The PDK used here is ASAP7 with modified .lib files: the timing, capacitance and power values were changed, while the .lef, .gds and wire RC files are unchanged. All results below are for the modified .lib, and differ from what the original PDK gives.

**src/rtl/uart_pkg.sv**
```systemverilog
// uart_pkg: shared definitions for the 8-bit UART transmit path (and the
// future uart_rx8): state encoding, serial line levels and frame geometry.
package uart_pkg;

    // Frame phases; PARITY is only reachable when UART_TX8_PARITY_EN is defined.
    typedef enum logic [2:0] {
        IDLE   = 3'd0,
        START  = 3'd1,
        DATA   = 3'd2,
        PARITY = 3'd3,
        STOP   = 3'd4
    } state_e;

    // Serial line levels.
    localparam logic START_LVL = 1'b0;
    localparam logic STOP_LVL  = 1'b1;
    localparam logic IDLE_LVL  = 1'b1;

    // Frame geometry.
    localparam int DATA_BITS = 8;
    localparam int BIT_IDX_W = $clog2(DATA_BITS);

    // Bit timer width; wide enough for CLKS_PER_BIT up to 255.
    localparam int TIMER_W = 8;

endpackage : uart_pkg

```
**src/rtl/uart_tx8_if.sv**
```systemverilog
// uart_tx8_if: valid/ready byte handshake into the UART transmitter.
// The producer uses the master modport, the transmitter the slave modport.
interface uart_tx8_if;

    logic [7:0] tx_in;     // byte to send, sampled only on acceptance
    logic       tx_valid;  // tx_in holds a byte to send
    logic       tx_ready;  // transmitter can accept a byte

    modport master (
        output tx_in,
        output tx_valid,
        input  tx_ready
    );

    modport slave (
        input  tx_in,
        input  tx_valid,
        output tx_ready
    );

endinterface : uart_tx8_if

```
**src/rtl/bit_timer.sv**
```systemverilog
// bit_timer: counts CLKS_PER_BIT clock cycles per serial bit and pulses
// bit_end on the last cycle of each bit period. Holds while En is low and
// is forced to zero while clear is high. Shared with the receive side.
module bit_timer
    import uart_pkg::*;
#(
    parameter int CLKS_PER_BIT = 4  // legal range 1..255
) (
    input  logic Clk,
    input  logic Res,      // asynchronous, active-low
    input  logic En,
    input  logic clear,
    output logic bit_end
);

    localparam logic [TIMER_W-1:0] LAST = TIMER_W'(CLKS_PER_BIT - 1);

    logic [TIMER_W-1:0] cnt_q;
    logic [TIMER_W-1:0] cnt_d;

    // Next count: clear wins, otherwise advance and wrap at the end of a bit.
    always_comb begin
        // NOTE: default first so every path assigns cnt_d and no latch is inferred.
        cnt_d = cnt_q;
        if (clear) begin
            cnt_d = '0;
        end else if (En) begin
            cnt_d = (cnt_q == LAST) ? '0 : cnt_q + TIMER_W'(1);
        end
    end

    // The bit period ends on the edge where the count sits at LAST with En high.
    assign bit_end = En & ~clear & (cnt_q == LAST);

    // Count register.
    always_ff @(posedge Clk or negedge Res) begin
        if (!Res) begin
            cnt_q <= '0;
        end else begin
            // NOTE: non-blocking so every register samples pre-edge values.
            cnt_q <= cnt_d;
        end
    end

endmodule : bit_timer

```
**src/rtl/uart_tx8.sv**
```systemverilog
// uart_tx8: 8-bit parallel-in, serial-out frame transmitter.
// Frame is 8N1 by default: start 0, eight data bits LSB first, stop 1.
// Defining UART_TX8_PARITY_EN inserts an even-parity bit before the stop
// bit (8E1, 11 bit periods per frame).
// Bytes arrive over a valid/ready handshake; tx_out and busy are registered.
module uart_tx8
    import uart_pkg::*;
#(
    parameter int CLKS_PER_BIT = 4  // legal range 1..255
) (
    input  logic       Clk,
    input  logic       Res,      // asynchronous, active-low
    input  logic       En,       // global enable; low freezes everything
    uart_tx8_if.slave  bus,
    output logic       tx_out,   // serial line, idles high
    output logic       busy      // a frame is in progress
);

    state_e                 state_q;
    logic [DATA_BITS-1:0]   shreg_q;
    logic [BIT_IDX_W-1:0]   bit_idx_q;
    logic                   tx_out_q;
    logic                   busy_q;
`ifdef UART_TX8_PARITY_EN
    logic                   parity_q;
`endif

    logic accept;
    logic bit_end;
    logic timer_clear;

    // Ready only while idle, enabled and out of reset; reset forces it low
    // without waiting for a clock edge.
    assign bus.tx_ready = (state_q == IDLE) & En & Res;
    assign accept       = bus.tx_valid & bus.tx_ready;

    // The timer sits at zero while idle, so each frame starts a fresh bit period.
    assign timer_clear  = (state_q == IDLE);

    bit_timer #(
        .CLKS_PER_BIT (CLKS_PER_BIT)
    ) u_bit_timer (
        .Clk     (Clk),
        .Res     (Res),
        .En      (En),
        .clear   (timer_clear),
        .bit_end (bit_end)
    );

    // Frame sequencer: state, shift register, bit index and registered line outputs.
    // Every transition needs accept or bit_end, both of which include En, so
    // En low freezes the frame and stretches the current bit.
    always_ff @(posedge Clk or negedge Res) begin
        if (!Res) begin
            // NOTE: the shift register is reset along with control so an aborted
            // frame leaves no stale data behind.
            state_q   <= IDLE;
            shreg_q   <= '0;
            bit_idx_q <= '0;
            tx_out_q  <= IDLE_LVL;
            busy_q    <= 1'b0;
`ifdef UART_TX8_PARITY_EN
            parity_q  <= 1'b0;
`endif
        end else begin
            case (state_q)
                IDLE: begin
                    if (accept) begin
                        shreg_q   <= bus.tx_in;
                        bit_idx_q <= '0;
                        state_q   <= START;
                        tx_out_q  <= START_LVL;
                        busy_q    <= 1'b1;
`ifdef UART_TX8_PARITY_EN
                        parity_q  <= ^bus.tx_in;
`endif
                    end
                end

                START: begin
                    if (bit_end) begin
                        state_q  <= DATA;
                        tx_out_q <= shreg_q[0];
                    end
                end

                DATA: begin
                    if (bit_end) begin
                        shreg_q <= {1'b0, shreg_q[DATA_BITS-1:1]};
                        if (bit_idx_q == BIT_IDX_W'(DATA_BITS - 1)) begin
                            bit_idx_q <= '0;
`ifdef UART_TX8_PARITY_EN
                            state_q   <= PARITY;
                            tx_out_q  <= parity_q;
`else
                            state_q   <= STOP;
                            tx_out_q  <= STOP_LVL;
`endif
                        end else begin
                            bit_idx_q <= bit_idx_q + BIT_IDX_W'(1);
                            // Next bit is the one that moves into position 0.
                            tx_out_q  <= shreg_q[1];
                        end
                    end
                end

`ifdef UART_TX8_PARITY_EN
                PARITY: begin
                    if (bit_end) begin
                        state_q  <= STOP;
                        tx_out_q <= STOP_LVL;
                    end
                end
`endif

                STOP: begin
                    if (bit_end) begin
                        state_q  <= IDLE;
                        tx_out_q <= IDLE_LVL;
                        busy_q   <= 1'b0;
                    end
                end

                default: begin
                    // Unreachable encodings fall back to an idle line.
                    state_q  <= IDLE;
                    tx_out_q <= IDLE_LVL;
                    busy_q   <= 1'b0;
                end
            endcase
        end
    end

    assign tx_out = tx_out_q;
    assign busy   = busy_q;

endmodule : uart_tx8

```
**src/flat_wrapper.sv**
```systemverilog
// flat-port wrapper written by rule: the top's interface ports become plain ports
module uart_tx8_flat import uart_pkg::*;
#(
    parameter int CLKS_PER_BIT = 4                       
)
  (Clk, Res, En, tx_out, busy, bus_tx_in, bus_tx_valid, bus_tx_ready);
  uart_tx8_if bus_i ();
  input  logic Clk;
  input  logic Res;
  input  logic En;
  output logic tx_out;
  output logic busy;
  input wire logic [$bits(bus_i.tx_in)-1:0] bus_tx_in;
  input wire logic [$bits(bus_i.tx_valid)-1:0] bus_tx_valid;
  output wire logic [$bits(bus_i.tx_ready)-1:0] bus_tx_ready;
  assign bus_i.tx_in = bus_tx_in;
  assign bus_i.tx_valid = bus_tx_valid;
  assign bus_tx_ready = bus_i.tx_ready;
  uart_tx8 #(.CLKS_PER_BIT(CLKS_PER_BIT)) u_core (.Clk(Clk), .Res(Res), .En(En), .bus(bus_i), .tx_out(tx_out), .busy(busy));
endmodule
```
**config.mk**
```make
export PLATFORM = asap7
export DESIGN_NAME = uart_tx8_flat
export DESIGN_NICKNAME = d
export VERILOG_FILES = /design/src/rtl/uart_pkg.sv /design/src/rtl/uart_tx8_if.sv /design/src/rtl/bit_timer.sv /design/src/rtl/uart_tx8.sv /design/src/flat_wrapper.sv
export SDC_FILE = /design/constraint.sdc
export NUM_CORES = 1
export LEC_CHECK = 0
export BUFFER_PORTS_ARGS = -buffer_cell BUFx2_ASAP7_75t_R
export CAP_MARGIN = 5
export CORE_MARGIN = 1
export CORE_UTILIZATION = 45
export CORNER = WC
export CTS_CLUSTER_SIZE = 10
export DETAILED_ROUTE_END_ITERATION = 7
export PLACE_DENSITY_LB_ADDON = 0.08
export SKIP_LAST_GASP = 1
export SLEW_MARGIN = 0
export SYNTH_ARGS = -nofsm -noshare
export SYNTH_HDL_FRONTEND = slang
export SYNTH_HIERARCHICAL = 1
export SYNTH_MINIMUM_KEEP_SIZE = 0
export SYNTH_SLANG_ARGS = --single-unit
export WC_NLDM_LIB_FILES = /design/modified/asap7sc7p5t_AO_RVT_SS_nldm_211120.lib /design/modified/asap7sc7p5t_INVBUF_RVT_SS_nldm_220122.lib /design/modified/asap7sc7p5t_OA_RVT_SS_nldm_211120.lib /design/modified/asap7sc7p5t_SIMPLE_RVT_SS_nldm_211120.lib /design/modified/asap7sc7p5t_SEQ_RVT_SS_nldm_220123.lib
```
**constraint.sdc**
```tcl
# times in ps, capacitances in fF
create_clock -name Clk -period 2190 [get_ports Clk]
set_clock_uncertainty 20 [all_clocks]
set_input_delay 328.5 -clock Clk [delete_from_list [all_inputs] [get_ports Clk]]
set_output_delay 328.5 -clock Clk [all_outputs]
set_load 2 [all_outputs]
```
**asap7_excerpts/config.mk**
```make
# From asap7/config.mk (excerpt)
# A value set with ?= is a default, which the design's own settings replace.
export DONT_USE_CELLS          = *x1p*_ASAP7* *xp*_ASAP7*
export DONT_USE_CELLS          += SDF* ICG*
export PLACE_DENSITY ?= 0.60
export MIN_ROUTING_LAYER       ?= M2
export MIN_CLK_ROUTING_LAYER   ?= M4
export MAX_ROUTING_LAYER       ?= M7
```
**asap7_excerpts/tech.lef**
```lef
# From asap7/lef/asap7_tech_1x_201209.lef (excerpt)
LAYER M1
  TYPE ROUTING ;
  DIRECTION VERTICAL ;
  PITCH 0.036 ;
  WIDTH 0.018 ;
END M1
LAYER M2
  TYPE ROUTING ;
  DIRECTION HORIZONTAL ;
  WIDTH 0.018 ;
  PITCH 0.045 0.036 ;
END M2
LAYER M3
  TYPE ROUTING ;
  DIRECTION VERTICAL ;
  PITCH 0.036 ;
  WIDTH 0.018 ;
END M3
LAYER M4
  TYPE ROUTING ;
  DIRECTION HORIZONTAL ;
  PITCH 0.048 ;
  WIDTH 0.024 ;
END M4
LAYER M5
  TYPE ROUTING ;
  DIRECTION VERTICAL ;
  PITCH 0.048 ;
  WIDTH 0.024 ;
END M5
LAYER M6
  TYPE ROUTING ;
  DIRECTION HORIZONTAL ;
  PITCH 0.064 ;
  WIDTH 0.032 ;
END M6
LAYER M7
  TYPE ROUTING ;
  DIRECTION VERTICAL ;
  PITCH 0.064 ;
  WIDTH 0.032 ;
  TYPE ROUTING ;
  DIRECTION VERTICAL ;
END M7
# From asap7/lef/asap7sc7p5t_28_R_1x_220121a.lef (excerpt)
SITE asap7sc7p5t
  CLASS CORE ;
  SIZE 0.054 BY 0.270 ;
END asap7sc7p5t
```
**asap7_excerpts/setRC.tcl**
```tcl
# From asap7/setRC.tcl (excerpt)
# kohm/um and fF/um, for estimates until the routed wires are extracted.
set_layer_rc -layer M2 -resistance 4.62311E-02 -capacitance 1.84542E-01
set_layer_rc -layer M3 -resistance 3.63251E-02 -capacitance 1.53955E-01
set_layer_rc -layer M4 -resistance 2.03083E-02 -capacitance 1.89434E-01
set_layer_rc -layer M5 -resistance 1.93005E-02 -capacitance 1.71593E-01
set_layer_rc -layer M6 -resistance 1.18619E-02 -capacitance 1.76146E-01
set_layer_rc -layer M7 -resistance 1.25311E-02 -capacitance 1.47030E-01
set_wire_rc -signal -resistance 3.23151E-02 -capacitance 1.73323E-01
set_wire_rc -clock -resistance 5.13971E-02 -capacitance 1.44549E-01
```
**asap7_excerpts/modified/cells.lib**
```liberty
/* Modified .lib (not the original ASAP7 values) */
/* An excerpt, not the whole library; the values are the modified ones that the flow read. It holds,
   for a selection of cell families, the type with the most total area after synthesis (run 1). Some
   cells of the worst setup path after synthesis (run 1) are included. Delay tables are given for
   some arcs of that path, cut to the rows and columns near its slews and loads. The other tables
   are samples, cut to their first index points. All files have the units and conditions of the
   first. Other cells, attributes and tables are omitted. */
/* /design/modified/asap7sc7p5t_AO_RVT_SS_nldm_211120.lib (modified) */
library (asap7sc7p5t_AO_RVT_SS_nldm_211120) {
  delay_model : table_lookup;
  capacitive_load_unit (1,ff);
  leakage_power_unit : "1pW";
  time_unit : "1ps";
  voltage_unit : "1V";
  nom_voltage : 0.63;
  lu_table_template (delay_template_7x7_x1) {
    variable_1 : input_net_transition;
    variable_2 : total_output_net_capacitance;
  }
  power_lut_template (power_template_7x7_x1) {
    variable_1 : input_transition_time;
    variable_2 : total_output_net_capacitance;
  }
  cell (AOI21x1_ASAP7_75t_R) {
    area : 0.11664;
    leakage_power () {
      value : 1012.91;
    }
    pin (Y) {
      direction : output;
      function : "(!A1 * !B) + (!A2 * !B)";
      max_capacitance : 23.04;
      timing () {
        related_pin : "A1";
        timing_sense : negative_unate;
        timing_type : combinational;
        cell_rise (delay_template_7x7_x1) {
          index_1 ("5, 10, 20");
          index_2 ("0.36, 0.72");
          values ( \
            "16.0192, 19.2886", \
            "17.6004, 20.8936", \
            "20.5929, 24.0469" \
          );
        }
      }
      internal_power () {
        related_pin : "B";
        when : "(!A1 * !A2)";
        rise_power (power_template_7x7_x1) {
          index_1 ("5, 10");
          index_2 ("0.36, 0.72, 1.44");
          values ( \
            "0.216704, 0.219358, 0.221939", \
            "0.21297, 0.214377, 0.218029" \
          );
        }
      }
    }
    pin (A1) {
      direction : input;
      capacitance : 1.10151;
      rise_capacitance : 1.09227;
      fall_capacitance : 1.10151;
    }
    pin (A2) {
      direction : input;
      capacitance : 0.947327;
      rise_capacitance : 0.947327;
      fall_capacitance : 0.94492;
    }
    pin (B) {
      direction : input;
      capacitance : 1.14099;
      rise_capacitance : 1.14099;
      fall_capacitance : 1.13874;
    }
  }
}
/* /design/modified/asap7sc7p5t_INVBUF_RVT_SS_nldm_220122.lib (modified) */
library (asap7sc7p5t_INVBUF_RVT_SS_nldm_211120) {
  lu_table_template (delay_template_7x7_x1) {
    variable_1 : input_net_transition;
    variable_2 : total_output_net_capacitance;
  }
  cell (BUFx12f_ASAP7_75t_R) {
    area : 0.26244;
    leakage_power () {
      value : 5091.93;
    }
    pin (Y) {
      direction : output;
      function : "A";
      max_capacitance : 368.64;
    }
    pin (A) {
      direction : input;
      capacitance : 1.69712;
      rise_capacitance : 1.69712;
      fall_capacitance : 1.69636;
    }
  }
  cell (BUFx5_ASAP7_75t_R) {
    area : 0.11664;
    pin (Y) {
      direction : output;
      function : "A";
      max_capacitance : 184.32;
      timing () {
        related_pin : "A";
        timing_sense : positive_unate;
        timing_type : combinational;
        cell_rise (delay_template_7x7_x1) {
          index_1 ("10, 20, 40");
          index_2 ("2.88, 5.76");
          values ( \
            "44.0669, 51.0987", \
            "49.6988, 56.714", \
            "60.3933, 67.3508" \
          );
        }
      }
    }
    pin (A) {
      direction : input;
      capacitance : 0.458261;
      rise_capacitance : 0.458227;
      fall_capacitance : 0.458261;
    }
  }
  cell (INVx1_ASAP7_75t_R) {
    area : 0.04374;
    leakage_power () {
      value : 431.366;
    }
    pin (Y) {
      direction : output;
      function : "!A";
      max_capacitance : 46.08;
      timing () {
        related_pin : "A";
        timing_sense : negative_unate;
        timing_type : combinational;
        cell_fall (delay_template_7x7_x1) {
          index_1 ("40, 80");
          index_2 ("2.88, 5.76, 11.52");
          values ( \
            "25.5394, 36.698, 58.9026", \
            "35.2222, 49.0752, 71.487" \
          );
        }
      }
    }
    pin (A) {
      direction : input;
      capacitance : 0.61928;
      rise_capacitance : 0.61928;
      fall_capacitance : 0.61858;
    }
  }
}
/* /design/modified/asap7sc7p5t_OA_RVT_SS_nldm_211120.lib (modified) */
library (asap7sc7p5t_OA_RVT_SS_nldm_211120) {
  lu_table_template (delay_template_7x7_x1) {
    variable_1 : input_net_transition;
    variable_2 : total_output_net_capacitance;
  }
  power_lut_template (power_template_7x7_x1) {
    variable_1 : input_transition_time;
    variable_2 : total_output_net_capacitance;
  }
  cell (OA211x2_ASAP7_75t_R) {
    area : 0.11664;
    leakage_power () {
      value : 1122.36;
    }
    pin (Y) {
      direction : output;
      function : "(A1 * B * C) + (A2 * B * C)";
      max_capacitance : 92.16;
      timing () {
        related_pin : "A2";
        timing_sense : positive_unate;
        timing_type : combinational;
        cell_rise (delay_template_7x7_x1) {
          index_1 ("20, 40");
          index_2 ("1.44, 2.88, 5.76");
          values ( \
            "52.7571, 60.9799, 74.8099", \
            "60.7353, 68.9362, 82.7565" \
          );
        }
      }
      internal_power () {
        related_pin : "C";
        when : "(!A1 * A2 * B)";
        rise_power (power_template_7x7_x1) {
          index_1 ("5, 10, 20");
          index_2 ("1.44, 2.88");
          values ( \
            "0.199002, 0.204217", \
            "0.198066, 0.203296", \
            "0.196418, 0.202064" \
          );
        }
      }
    }
    pin (A1) {
      direction : input;
      capacitance : 0.49777;
      rise_capacitance : 0.495059;
      fall_capacitance : 0.49777;
    }
    pin (A2) {
      direction : input;
      capacitance : 0.529543;
      rise_capacitance : 0.529543;
      fall_capacitance : 0.529048;
    }
    pin (B) {
      direction : input;
      capacitance : 0.401436;
      rise_capacitance : 0.401436;
      fall_capacitance : 0.395929;
    }
    pin (C) {
      direction : input;
      capacitance : 0.412672;
      rise_capacitance : 0.412672;
      fall_capacitance : 0.405096;
    }
  }
}
/* /design/modified/asap7sc7p5t_SIMPLE_RVT_SS_nldm_211120.lib (modified) */
library (asap7sc7p5t_SIMPLE_RVT_SS_nldm_211120) {
  lu_table_template (delay_template_7x7_x1) {
    variable_1 : input_net_transition;
    variable_2 : total_output_net_capacitance;
  }
  cell (AND3x1_ASAP7_75t_R) {
    area : 0.08748;
    leakage_power () {
      value : 753.9;
    }
    pin (Y) {
      direction : output;
      function : "(A * B * C)";
      max_capacitance : 46.08;
      timing () {
        related_pin : "A";
        timing_sense : positive_unate;
        timing_type : combinational;
        cell_rise (delay_template_7x7_x1) {
          index_1 ("40, 80, 160");
          index_2 ("0.72, 1.44, 2.88");
          values ( \
            "54.9186, 62.5253, 75.8211", \
            "66.6303, 74.4452, 88.1219", \
            "83.4685, 91.4859, 105.43" \
          );
        }
      }
    }
    pin (A) {
      direction : input;
      capacitance : 0.625482;
      rise_capacitance : 0.623632;
      fall_capacitance : 0.625482;
    }
    pin (B) {
      direction : input;
      capacitance : 0.582692;
      rise_capacitance : 0.582692;
      fall_capacitance : 0.572262;
    }
    pin (C) {
      direction : input;
      capacitance : 0.581791;
      rise_capacitance : 0.581791;
      fall_capacitance : 0.569346;
    }
  }
  cell (NAND2x1_ASAP7_75t_R) {
    area : 0.08748;
    leakage_power () {
      value : 520.149;
    }
    pin (Y) {
      direction : output;
      function : "(!A) + (!B)";
      max_capacitance : 46.08;
    }
    pin (A) {
      direction : input;
      capacitance : 1.01739;
      rise_capacitance : 1.01739;
      fall_capacitance : 0.981662;
    }
    pin (B) {
      direction : input;
      capacitance : 1.01689;
      rise_capacitance : 1.01679;
      fall_capacitance : 1.01689;
    }
  }
  cell (NAND2x2_ASAP7_75t_R) {
    area : 0.1458;
    pin (Y) {
      direction : output;
      function : "(!A) + (!B)";
      max_capacitance : 92.16;
      timing () {
        related_pin : "A";
        timing_sense : negative_unate;
        timing_type : combinational;
        cell_rise (delay_template_7x7_x1) {
          index_1 ("10, 20, 40, 80");
          index_2 ("1.44, 2.88");
          values ( \
            "21.7136, 28.048", \
            "26.4059, 32.6759", \
            "35.253, 42.4825", \
            "47.3641, 57.3181" \
          );
        }
      }
    }
    pin (A) {
      direction : input;
      capacitance : 1.97034;
      rise_capacitance : 1.97034;
      fall_capacitance : 1.90336;
    }
    pin (B) {
      direction : input;
      capacitance : 2.10204;
      rise_capacitance : 2.10204;
      fall_capacitance : 2.0995;
    }
  }
  cell (NOR2x1_ASAP7_75t_R) {
    area : 0.08748;
    leakage_power () {
      value : 608.639;
    }
    pin (Y) {
      direction : output;
      function : "(!A * !B)";
      max_capacitance : 46.08;
      timing () {
        related_pin : "A";
        timing_sense : negative_unate;
        timing_type : combinational;
        cell_rise (delay_template_7x7_x1) {
          index_1 ("5, 10");
          index_2 ("0.72, 1.44, 2.88");
          values ( \
            "13.5264, 18.037, 26.9597", \
            "15.1095, 19.6536, 28.613" \
          );
        }
      }
    }
    pin (A) {
      direction : input;
      capacitance : 0.761566;
      rise_capacitance : 0.739605;
      fall_capacitance : 0.761566;
    }
    pin (B) {
      direction : input;
      capacitance : 0.77408;
      rise_capacitance : 0.77408;
      fall_capacitance : 0.772684;
    }
  }
  cell (OR3x1_ASAP7_75t_R) {
    area : 0.08748;
    leakage_power () {
      value : 468.679;
    }
    pin (Y) {
      direction : output;
      function : "(A) + (B) + (C)";
      max_capacitance : 46.08;
    }
    pin (A) {
      direction : input;
      capacitance : 0.422868;
      rise_capacitance : 0.422868;
      fall_capacitance : 0.422298;
    }
    pin (B) {
      direction : input;
      capacitance : 0.393395;
      rise_capacitance : 0.388318;
      fall_capacitance : 0.393395;
    }
    pin (C) {
      direction : input;
      capacitance : 0.393796;
      rise_capacitance : 0.386917;
      fall_capacitance : 0.393796;
    }
  }
  cell (OR4x1_ASAP7_75t_R) {
    area : 0.10206;
    pin (Y) {
      direction : output;
      function : "(A) + (B) + (C) + (D)";
      max_capacitance : 46.08;
      timing () {
        related_pin : "D";
        timing_sense : positive_unate;
        timing_type : combinational;
        cell_fall (delay_template_7x7_x1) {
          index_1 ("10, 20, 40");
          index_2 ("0.72, 1.44, 2.88, 5.76");
          values ( \
            "59.0683, 65.5042, 75.8044, 92.8624", \
            "60.8991, 67.3434, 77.6404, 94.6949", \
            "64.1496, 70.6014, 80.8904, 97.9443" \
          );
        }
      }
    }
    pin (A) {
      direction : input;
      capacitance : 0.426571;
      rise_capacitance : 0.426571;
      fall_capacitance : 0.424401;
    }
    pin (B) {
      direction : input;
      capacitance : 0.392608;
      rise_capacitance : 0.38768;
      fall_capacitance : 0.392608;
    }
    pin (C) {
      direction : input;
      capacitance : 0.389507;
      rise_capacitance : 0.383419;
      fall_capacitance : 0.389507;
    }
    pin (D) {
      direction : input;
      capacitance : 0.404208;
      rise_capacitance : 0.396774;
      fall_capacitance : 0.404208;
    }
  }
  cell (TIEHIx1_ASAP7_75t_R) {
    area : 0.04374;
    leakage_power () {
      value : 0.914101;
    }
    pin (H) {
      direction : output;
      function : "1";
    }
  }
  cell (XOR2x2_ASAP7_75t_R) {
    area : 0.16038;
    leakage_power () {
      value : 1415.36;
    }
    pin (Y) {
      direction : output;
      function : "(A * !B) + (!A * B)";
      max_capacitance : 92.16;
      timing () {
        related_pin : "A";
        timing_sense : positive_unate;
        timing_type : combinational;
        when : "!B";
        cell_rise (delay_template_7x7_x1) {
          index_1 ("5, 10");
          index_2 ("1.44, 2.88, 5.76");
          values ( \
            "38.228, 45.2938, 57.4682", \
            "39.9136, 46.9644, 59.1302" \
          );
        }
      }
    }
    pin (A) {
      direction : input;
      capacitance : 0.8642;
      rise_capacitance : 0.799177;
      fall_capacitance : 0.8642;
    }
    pin (B) {
      direction : input;
      capacitance : 0.919179;
      rise_capacitance : 0.919179;
      fall_capacitance : 0.911015;
    }
  }
}
/* /design/modified/asap7sc7p5t_SEQ_RVT_SS_nldm_220123.lib (modified) */
library (asap7sc7p5t_SEQ_RVT_SS_nldm_220123) {
  lu_table_template (delay_template_7x7) {
    variable_1 : input_net_transition;
    variable_2 : total_output_net_capacitance;
  }
  power_lut_template (passive_power_template_7x1) {
    variable_1 : input_transition_time;
  }
  cell (DFFASRHQNx1_ASAP7_75t_R) {
    area : 0.37908;
    leakage_power () {
      value : 2202.41;
    }
    pin (QN) {
      direction : output;
      function : "IQN";
      max_capacitance : 46.08;
      timing () {
        related_pin : "CLK";
        timing_sense : non_unate;
        timing_type : rising_edge;
        cell_fall (delay_template_7x7) {
          index_1 ("5, 10");
          index_2 ("1.44, 2.88, 5.76");
          values ( \
            "128.269, 148.568, 177.955", \
            "130.919, 151.222, 180.589" \
          );
        }
      }
    }
    pin (CLK) {
      direction : input;
      capacitance : 0.351525;
      rise_capacitance : 0.351525;
      fall_capacitance : 0.351051;
      internal_power () {
        when : "(!D * !RESETN * !SETN * !QN)";
        rise_power (passive_power_template_7x1) {
          index_1 ("5, 10");
          values ( \
            "0.239863, 0.238086" \
          );
        }
      }
    }
    pin (D) {
      direction : input;
      capacitance : 0.427527;
      rise_capacitance : 0.427527;
      fall_capacitance : 0.422571;
    }
    pin (RESETN) {
      direction : input;
      capacitance : 0.57026;
      rise_capacitance : 0.57026;
      fall_capacitance : 0.567863;
    }
    pin (SETN) {
      direction : input;
      capacitance : 0.831392;
      rise_capacitance : 0.831392;
      fall_capacitance : 0.830979;
    }
    ff (IQN,IQNN) {
      clear : "!SETN";
      clocked_on : "CLK";
      next_state : "!D";
      preset : "!RESETN";
    }
  }
}
```
(results with the modified .lib)
* Use of the excerpt's cells after synthesis (run 1) *
instances and area
  cell                           count  total area (µm²)
  DFFASRHQNx1                    24     9.098
  AOI21x1                        11     1.283
  OA211x2                        11     1.283
  INVx1                          21     0.919
  AND3x1                         10     0.875
  OR3x1                          10     0.875
  BUFx12f                        2      0.525
  OR4x1                          5      0.510
  NAND2x1                        4      0.350
  XOR2x2                         2      0.321
  NOR2x1                         3      0.262
  NAND2x2                        1      0.146
  BUFx5                          1      0.117
  TIEHIx1                        2      0.087
  types not in the excerpt (18)  34     4.126
  all cells                      141    20.776

* Cell delays on the worst setup path before layout (run 1) *
Ideal clock, no wire load.

start of the path
  kind = reg-to-reg
  launch clock arrival = 0.0 ps

arc by arc
  cell         arc      transitions  input transition (ps)  fanout  load capacitance (fF)  cell delay (ps)
  DFFASRHQNx1  CLK->QN  rise->fall   0.0                    1       1.70                   129.2
  BUFx12f      A->Y     fall->fall   68.0                   10      8.53                   65.2
  NAND3x2      C->Y     fall->rise   25.7                   4       3.05                   44.1
  INVx1        A->Y     rise->fall   55.9                   9       5.43                   40.2
  INVx1        A->Y     fall->rise   50.1                   7       4.50                   40.7
  AND3x1       A->Y     rise->rise   58.3                   1       0.46                   57.5
  BUFx5        A->Y     rise->rise   23.1                   6       3.65                   53.2
  OA211x2      A2->Y    rise->rise   29.1                   2       1.87                   58.8
  OAI21x1      B->Y     rise->fall   33.3                   2       1.44                   30.0
  BUFx6f       A->Y     fall->fall   41.3                   10      8.03                   60.8
  OR4x1        D->Y     fall->fall   31.1                   1       1.90                   72.5
  NAND2x2      A->Y     fall->rise   36.5                   1       0.43                   28.7

at the end point
  arrival = 681.0 ps
  data required time = 2115.8 ps
  slack = 1434.8 ps

(results with the modified .lib)
==> flow_summary.toml, run 1 <==
[critical_path]
crit_chain = "NAND3x2 > INVx1 > AND3x1 > BUFx2"
reg2reg_slack_ps = 1298
cp.buffers_inverters = 2
crit_required_ps = 1842
start_kind = "register"
critical-path-slowest-cell = "DFFASRHQNx1"
crit_arrival_ps = 620
rr_worst_depth = 8
rr_endpoint = "u_core/bit_idx_q[2]"
critPathMaxStageDelay_ps = 246
path_max_fanout = 10
crit_family = "flip-flops"
end_kind = "output port"
worstSetupPathType = "register to output port"
r2r_start = "u_core/state_q[0]"

[power_and_ir_drop]
p_leak_nw = 108.1
finalPower_uw = 42.27
powerDensity_nw_per_um2 = 1792
ir_drop_mv = 0.3491

[sta]
max_slew_margin_pct = 25.34
rsz0062_at_grt = "false"
setup_violations = 0
whs_ps = 96.84
fin_crit_ps = 968.9
hold_viol = 0
clock.fmax_mhz = 1032
min_period_over_period_pct = 44.24
drv_slew = 0
setup_tns_ps = 0
worst_pin_slew_ps = 238.9

[floorplanning]
core_um2 = 43.74
dieArea_um2 = 77.33
ios = 15
die_y_um = 8.794
start_util_pct = 47.50
num_rows = 24
die_w_um = 8.794

[cells_and_area]
mostFrequentLayoutCells = "DFFASRHQNx1 (24), TIEHIx1 (24), INVx1 (21)"
syn2layout_area_growth_pct = 13.55
fill_cells = 235
nets = 189
postLayoutCellArea_um2 = 23.59
layout-drive-gt1-share_pct = 26.70
final_util_pct = 53.93
diodes = 0

[routing]
dr_total_vias = 1428
wl_per_cell_um = 1.563
m4_length_um = 25
wl_m2_um = 135
vias_per_cell = 6.375
first_iter_violations = 38
drcViolationCount = 0
ant_nets = 0
wirelength_um = 350
dr_wl_m3_um = 174
first_pass_iters = 4

[run]
drv_cap = 0

[worst_hold_path]
hold_path_end = "u_core/shreg_q[3]"
min_from = "u_core/shreg_q[3]"
min_path_type = "register to register"
whs_path_depth = 1

[place]
place_congestion = 0.4870
dpl_cell_area_um2 = 23.26
hpwl_um = 247.5
io_buffers = 14

[synthesis]
synth_seq_area_share_pct = 43.79
synth_cell_types = 32
syn_avg_cell_area_um2 = 0.1473
synth_cells = 141
yosys_warnings = 34
ys_seq_elements = 24
syn_area_um2 = 20.78

[cts]
cts_max_level = 1
cts_tree = "done"
insertion_delay_ps = 105
cts_made_buffers = 3
cts_buffer_depth = 2
clk_pin_slew_ps = 83
ctsHoldBuffers = 0
cts-root-buf = "BUFx2"
postCtsSetupRepairBufs = 0
cts_num_sinks = 24
ctsResizeCount = 0

[global_routing]
grt_pass1_wl_um = 604
first_global_vias = 1343
grtUsageTotal_pct = 6.092
grt_overflow = 0
grt_max_degree = 27

[status]
status = "finished, final reports clean"
==> kinds of logic (layout without fill, tap and decap cells) <==
group | count (synthesis) | count (layout) | synth area share (%)
simple gates | 45 | 45 | 21.96
compound gates | 40 | 40 | 22.04
buf+inv | 27 | 40 | 9.474
flops | 24 | 24 | 43.79
xor+xnor | 3 | 3 | 2.316
other cells | 2 | 24 | 0.4211
==> per-stage QoR <==
| stage | cells | setup WS (ps) |
|---|---|---|
| 6_report | 224 | 1221 |
| 5_1_grt | 224 | 1199 |
| 4_1_cts | 224 | 1222 |
| 3_5_place_dp | 220 | 1254 |
| 3_3_place_gp | 220 | 1257 |
| 2_1_floorplan | 163 | 1435 |
==> report_power, final <==
part	internal, mW	switching (mW)	total, mW
combinational	0.0102	0.00844	0.0187
sequential	0.0149	0.00321	0.0181
clock	0.00273	0.00271	0.00544
==> cell usage after synthesis, drive strengths merged <==
master	instances	area (um2)
AND4	2	0.2041
OA211	11	1.283
AO221	1	0.1604
OAI21	2	0.2333
INV	21	0.9185
DFFASRHQN	24	9.098
OR5	4	0.4666
OR2	1	0.08748
NAND3	1	0.2916
AND3	10	0.8748
AO21	6	0.5395
AND2	2	0.2333
OA21	6	0.6124
AND5	1	0.1166
NAND2	5	0.4957
XNOR2	1	0.1604
NOR2	4	0.4082
TIEHI	2	0.08748
AO32	1	0.1166
XOR2	2	0.3208
BUF	6	1.050
OR3	10	0.8748
AOI21	11	1.283
AOI211	2	0.3499
OR4	5	0.5103
==> layer usage <==
metal	track usage (%)	vias up	share of wire [%]
M1	-	545	-
M3	11.75	63	50
M6	0	0	0
M2	13.78	805	39
M5	2.974	0	4.3
M4	1.340	15	7.1
M7	0	-	0
==> final cells by class <==
cell class	instances	area, um2	share of cell area (%)
clock buffers	4	0.3353	1.422
inverters	21	0.9185	3.894
multi-input cells	88	9.623	40.79
flip-flops and latches	24	9.098	38.57
well taps	48	1.400	5.933
tie cells	24	1.050	4.450
repair buffers	15	1.166	4.944
==> worst max-delay path by stage <==
| stage | start | end | depth (start not counted) |
|---|---|---|---|
| 2_1_floorplan | u_core/state_q[0] | u_core/bit_idx_q[1] | 11 |
| 3_3_place_gp | Res | bus_tx_ready | 3 |
| 3_5_place_dp | Res | bus_tx_ready | 3 |
| 4_1_cts | u_core/state_q[0] | bus_tx_ready | 4 |
| 5_1_grt | u_core/state_q[0] | bus_tx_ready | 4 |
| 6_report | u_core/state_q[0] | bus_tx_ready | 4 |
==> flip-flops by register name (all words and copies together) (netlist names) <==
signal                    cells
u_core/bit_idx_q              3
u_core/busy                   1
u_core/shreg_q                8
u_core/state_q                3
u_core/tx_out                 1
u_core/u_bit_timer/cnt_q      8
==> worst reg2reg max path, stage by stage (launching register included) <==
cell and delay, ps:
DFFASRHQNx1 246, NAND3x2 105, INVx1 60, INVx1 54, AND3x1 99, OA211x2 81, OA21x2 69, AND5x1 90
AO21x2 38
No activity file was read; power rests on OpenSTA's default activity.
==> run 2: changes to the inputs <==
Clock period 2190 ps to 1000 ps, I/O delays scaled along.
(results with the modified .lib)
==> flow_summary.toml, run 2 (synthesized netlist as in run 1, its figures left out) <==
[floorplanning]
start_util_pct = 47.50
die_w_um = 8.794
core_um2 = 43.74
die_y_um = 8.794
ios = 15
num_rows = 24
dieArea_um2 = 77.33

[cts]
ctsResizeCount = 0
cts_tree = "done"
insertion_delay_ps = 103
clk_pin_slew_ps = 81
postCtsSetupRepairBufs = 0
cts-root-buf = "BUFx2"
cts_buffer_depth = 2
ctsHoldBuffers = 0
cts_made_buffers = 3
cts_max_level = 1
cts_num_sinks = 24

[power_and_ir_drop]
powerDensity_nw_per_um2 = 3874
ir_drop_mv = 0.6503
p_leak_nw = 109.4

[routing]
dr_total_vias = 1454
vias_per_cell = 6.462
drcViolationCount = 0
first_iter_violations = 22
ant_nets = 0
first_pass_iters = 2
wirelength_um = 350
wl_per_cell_um = 1.556

[global_routing]
grt_overflow = 0
grt_max_degree = 27
grtUsageTotal_pct = 5.853
first_global_vias = 1281
grt_pass1_wl_um = 576

[place]
placedCellCount = 221
dpl_cell_area_um2 = 23.40
io_buffers = 14
place_ws_ps = 160.6
place_congestion = 0.4945
hpwl_um = 260

[cells_and_area]
instances_no_fill = 225
top_regs = "u_core/shreg_q x8, u_core/u_bit_timer/cnt_q x8"
layout-drive-gt1-share_pct = 27.12
mostFrequentLayoutCells = "DFFASRHQNx1 (24), TIEHIx1 (24), INVx1 (21)"
diodes = 0
nets = 190
postLayoutCellArea_um2 = 23.68
syn2layout_area_growth_pct = 13.97

[sta]
hold_viol = 0
setup_violations = 0
clock.fmax_mhz = 1177
setup_tns_ps = 0
fin_crit_ps = 849.3
whs_ps = 34.16
max_slew_margin_pct = 31.75
drv_slew = 0
rsz0062_at_grt = "false"
setup_ws_ps = 150.7
min_period_over_period_pct = 84.93
worst_pin_slew_ps = 218.4

[status]
status = "finished, final reports clean"

[critical_path]
r2r_start = "u_core/state_q[2]"
path_max_fanout = 11
worstSetupStartpoint = "u_core/state_q[2]"
worstSetupPathType = "register to register"
end_kind = "register"
crit_required_ps = 1055
start_kind = "register"
crit_arrival_ps = 904

[run]
drv_cap = 0

[worst_hold_path]
min_path_type = "primary input to asynchronous set/reset pin"
[run 2: cell count changes in the layout (fill, tap and decap cells not counted)]
cell,before,now
BUFx4f,1,0
BUFx6f,1,2
INVx2,0,1
[run 2: critical path: stages, from the launching register on]
cell	delay [ps]
DFFASRHQNx1	232
NAND3x2	80
INVx1	55
INVx1	52
AND3x1	98
OA211x2	81
OAI21x1	83
OR4x1	87
NAND2x2	31
[run 2: per-layer routing]
metal / vias up / track usage [%] / wire length (um)
M2: 814 / 13.12 / 136
M3: 80 / 11.54 / 174
M7: - / 0 / 0
M1: 547 / - / -
M5: 0 / 2.525 / 14
M4: 13 / 1.394 / 25
M6: 0 / 0 / 0
[run 2: layout make-up]
class | instances | area [um2]
Multi-Input combinational cell | 88 | 9.623
Clock buffer | 3 | 0.2187
Timing Repair Buffer | 16 | 1.312
Tap cell | 48 | 1.400
Fill cell | 233 | 20.06
Clock inverter | 1 | 0.05832
Tie cell | 24 | 1.050
Inverter | 21 | 0.9185
Sequential cell | 24 | 9.098
[run 2: worst paths after layout]
check | to | slack [ps] | cells past startpoint
worst min register to register | u_core/shreg_q[4] | 95 | 1
worst min-delay path | u_core/shreg_q[5] | 34 | 1
max in group asynchronous | u_core/tx_out | 793 | 1
worst max register to register | u_core/bit_idx_q[1] | 151 | 8
worst max-delay path | u_core/bit_idx_q[1] | 151 | 8
min in group Clk | u_core/shreg_q[7] | 60 | 2
[run 2: metrics by stage]
stage / power, mW / util [%]
2_1_floorplan: 0.07912 / -
3_3_place_gp: 0.08226 / 53.50
3_5_place_dp: 0.08274 / 53.50
4_1_cts: 0.09228 / 54.13
5_1_grt: 0.09542 / 54.13
6_report: 0.09174 / 54.13
[run 2: report_power, final]
group	switching, mW	internal, mW	leakage (nW)	total, mW
sequential	0.00636	0.0326	29.4	0.0390
combinational	0.0196	0.0234	78.3	0.0430
clock	0.00573	0.00404	1.70	0.00977
total	0.0317	0.0600	109	0.0917
==> run 3: changes to the inputs <==
Clock period 1000 ps to 879 ps, I/O delays scaled along.
(results with the modified .lib)
==> flow_summary.toml, run 3 (synthesized netlist as in run 1, its figures left out) <==
[status]
status = "finished, final reports clean"

[routing]
ant_nets = 0
first_iter_violations = 39
dr_total_vias = 1422
wl_per_cell_um = 1.549
vias_per_cell = 6.292
wirelength_um = 350
first_pass_iters = 3
drcViolationCount = 0

[sta]
setup_violations = 0
whs_ps = 9.432
min_period_over_period_pct = 90.86
setup_tns_ps = 0
hold_viol = 0
drv_slew = 0
setup_ws_ps = 80.36
max_slew_margin_pct = 34.08
rsz0062_at_grt = "false"
worst_pin_slew_ps = 211.0
clock.fmax_mhz = 1252
fin_crit_ps = 798.6

[cts]
cts_max_level = 1
clk_pin_slew_ps = 79
cts_num_sinks = 24
cts_made_buffers = 3
cts_tree = "done"
cts-root-buf = "BUFx2"
cts_buffer_depth = 2
ctsHoldBuffers = 0
insertion_delay_ps = 102
postCtsSetupRepairBufs = 0
ctsResizeCount = 0

[power_and_ir_drop]
p_leak_nw = 112.3
powerDensity_nw_per_um2 = 4348
ir_drop_mv = 0.8489

[cells_and_area]
top_regs = "u_core/shreg_q x8, u_core/u_bit_timer/cnt_q x8"
syn2layout_area_growth_pct = 15.09
mostFrequentLayoutCells = "DFFASRHQNx1 (24), TIEHIx1 (24), INVx1 (21)"
layout-drive-gt1-share_pct = 27.53
nets = 192
diodes = 0
fill_cells = 230
seqCellArea_um2 = 9.098
multiInputGateArea_um2 = 9.623
instances_no_fill = 226

[run]
drv_cap = 0

[global_routing]
first_global_vias = 1346
grtUsageTotal_pct = 5.915
grt_max_degree = 27
grt_pass1_wl_um = 589
grt_overflow = 0

[floorplanning]
ios = 15
dieArea_um2 = 77.33
die_y_um = 8.794
start_util_pct = 47.50
die_w_um = 8.794
num_rows = 24
core_um2 = 43.74

[worst_hold_path]
min_path_type = "primary input to asynchronous set/reset pin"

[place]
placedCellCount = 223
place_congestion = 0.4926
hpwl_um = 256.6
io_buffers = 14
place_ws_ps = 97.14

[critical_path]
cpMostUsedCell = "INVx1"
path_max_fanout = 11
crit_family = "simple AND/OR/NAND/NOR gates"
crit_arrival_ps = 844
crit_required_ps = 925
crit_chain = "NAND3x2 > INVx1 > INVx1 > AND3x1 > OA211x2 > OAI21x1 > OR4x1 > NAND2x2"
start_kind = "register"
critical-path-slowest-cell = "DFFASRHQNx1"
end_kind = "register"
worstSetupPathType = "register to register"
critPathMaxStageDelay_ps = 187
cp.buffers_inverters = 2
-- run 3: changes by cell type in the layout (fill, tap and decap cells not counted) --
cell    before  now
BUFx6f       2    4
INVx2        1    0
-- run 3: per-stage QoR --
step,power [mW],cell area (um2),utilization [%]
2_1_floorplan,0.08999,21.74,-
5_1_grt,0.1074,23.91,54.67
3_3_place_gp,0.09355,23.69,54.17
6_report,0.1040,23.91,54.67
3_5_place_dp,0.09429,23.69,54.17
4_1_cts,0.1042,23.91,54.67
-- run 3: layer usage --
metal	GRT usage, %	routed length, um	up-vias
M1	-	-	550
M2	13.27	139	798
M3	11.75	179	60
M4	1.394	17	14
M5	2.413	13	0
M6	0	0	0
M7	0	0	-
-- run 3: area by class of cell --
cell class / count / area share [%]
clock buffers: 3 / 0.9146
inverters: 21 / 3.841
multi-input cells: 88 / 40.24
flip-flops and latches: 24 / 38.05
well taps: 48 / 5.854
tie cells: 24 / 4.390
repair buffers: 18 / 6.707
-- run 3: path summary, 6_finish.rpt --
kind / startpoint / to / slack [ps] / cells after the start
min: Res / u_core/u_bit_timer/cnt_q[7] / 9 / 2
max: u_core/state_q[0] / u_core/bit_idx_q[1] / 80 / 8
min in group Clk: En / u_core/u_bit_timer/cnt_q[1] / 41 / 2
max reg2reg: u_core/state_q[0] / u_core/bit_idx_q[1] / 80 / 8
max in group asynchronous: Res / u_core/tx_out / 745 / 2
min reg2reg: u_core/shreg_q[4] / u_core/shreg_q[4] / 96 / 1
-- run 3: power by group --
group,internal (mW),switching (mW),total [mW]
registers,0.0371,0.00705,0.0441
logic,0.0267,0.0225,0.0493
clock network,0.00429,0.00626,0.0106
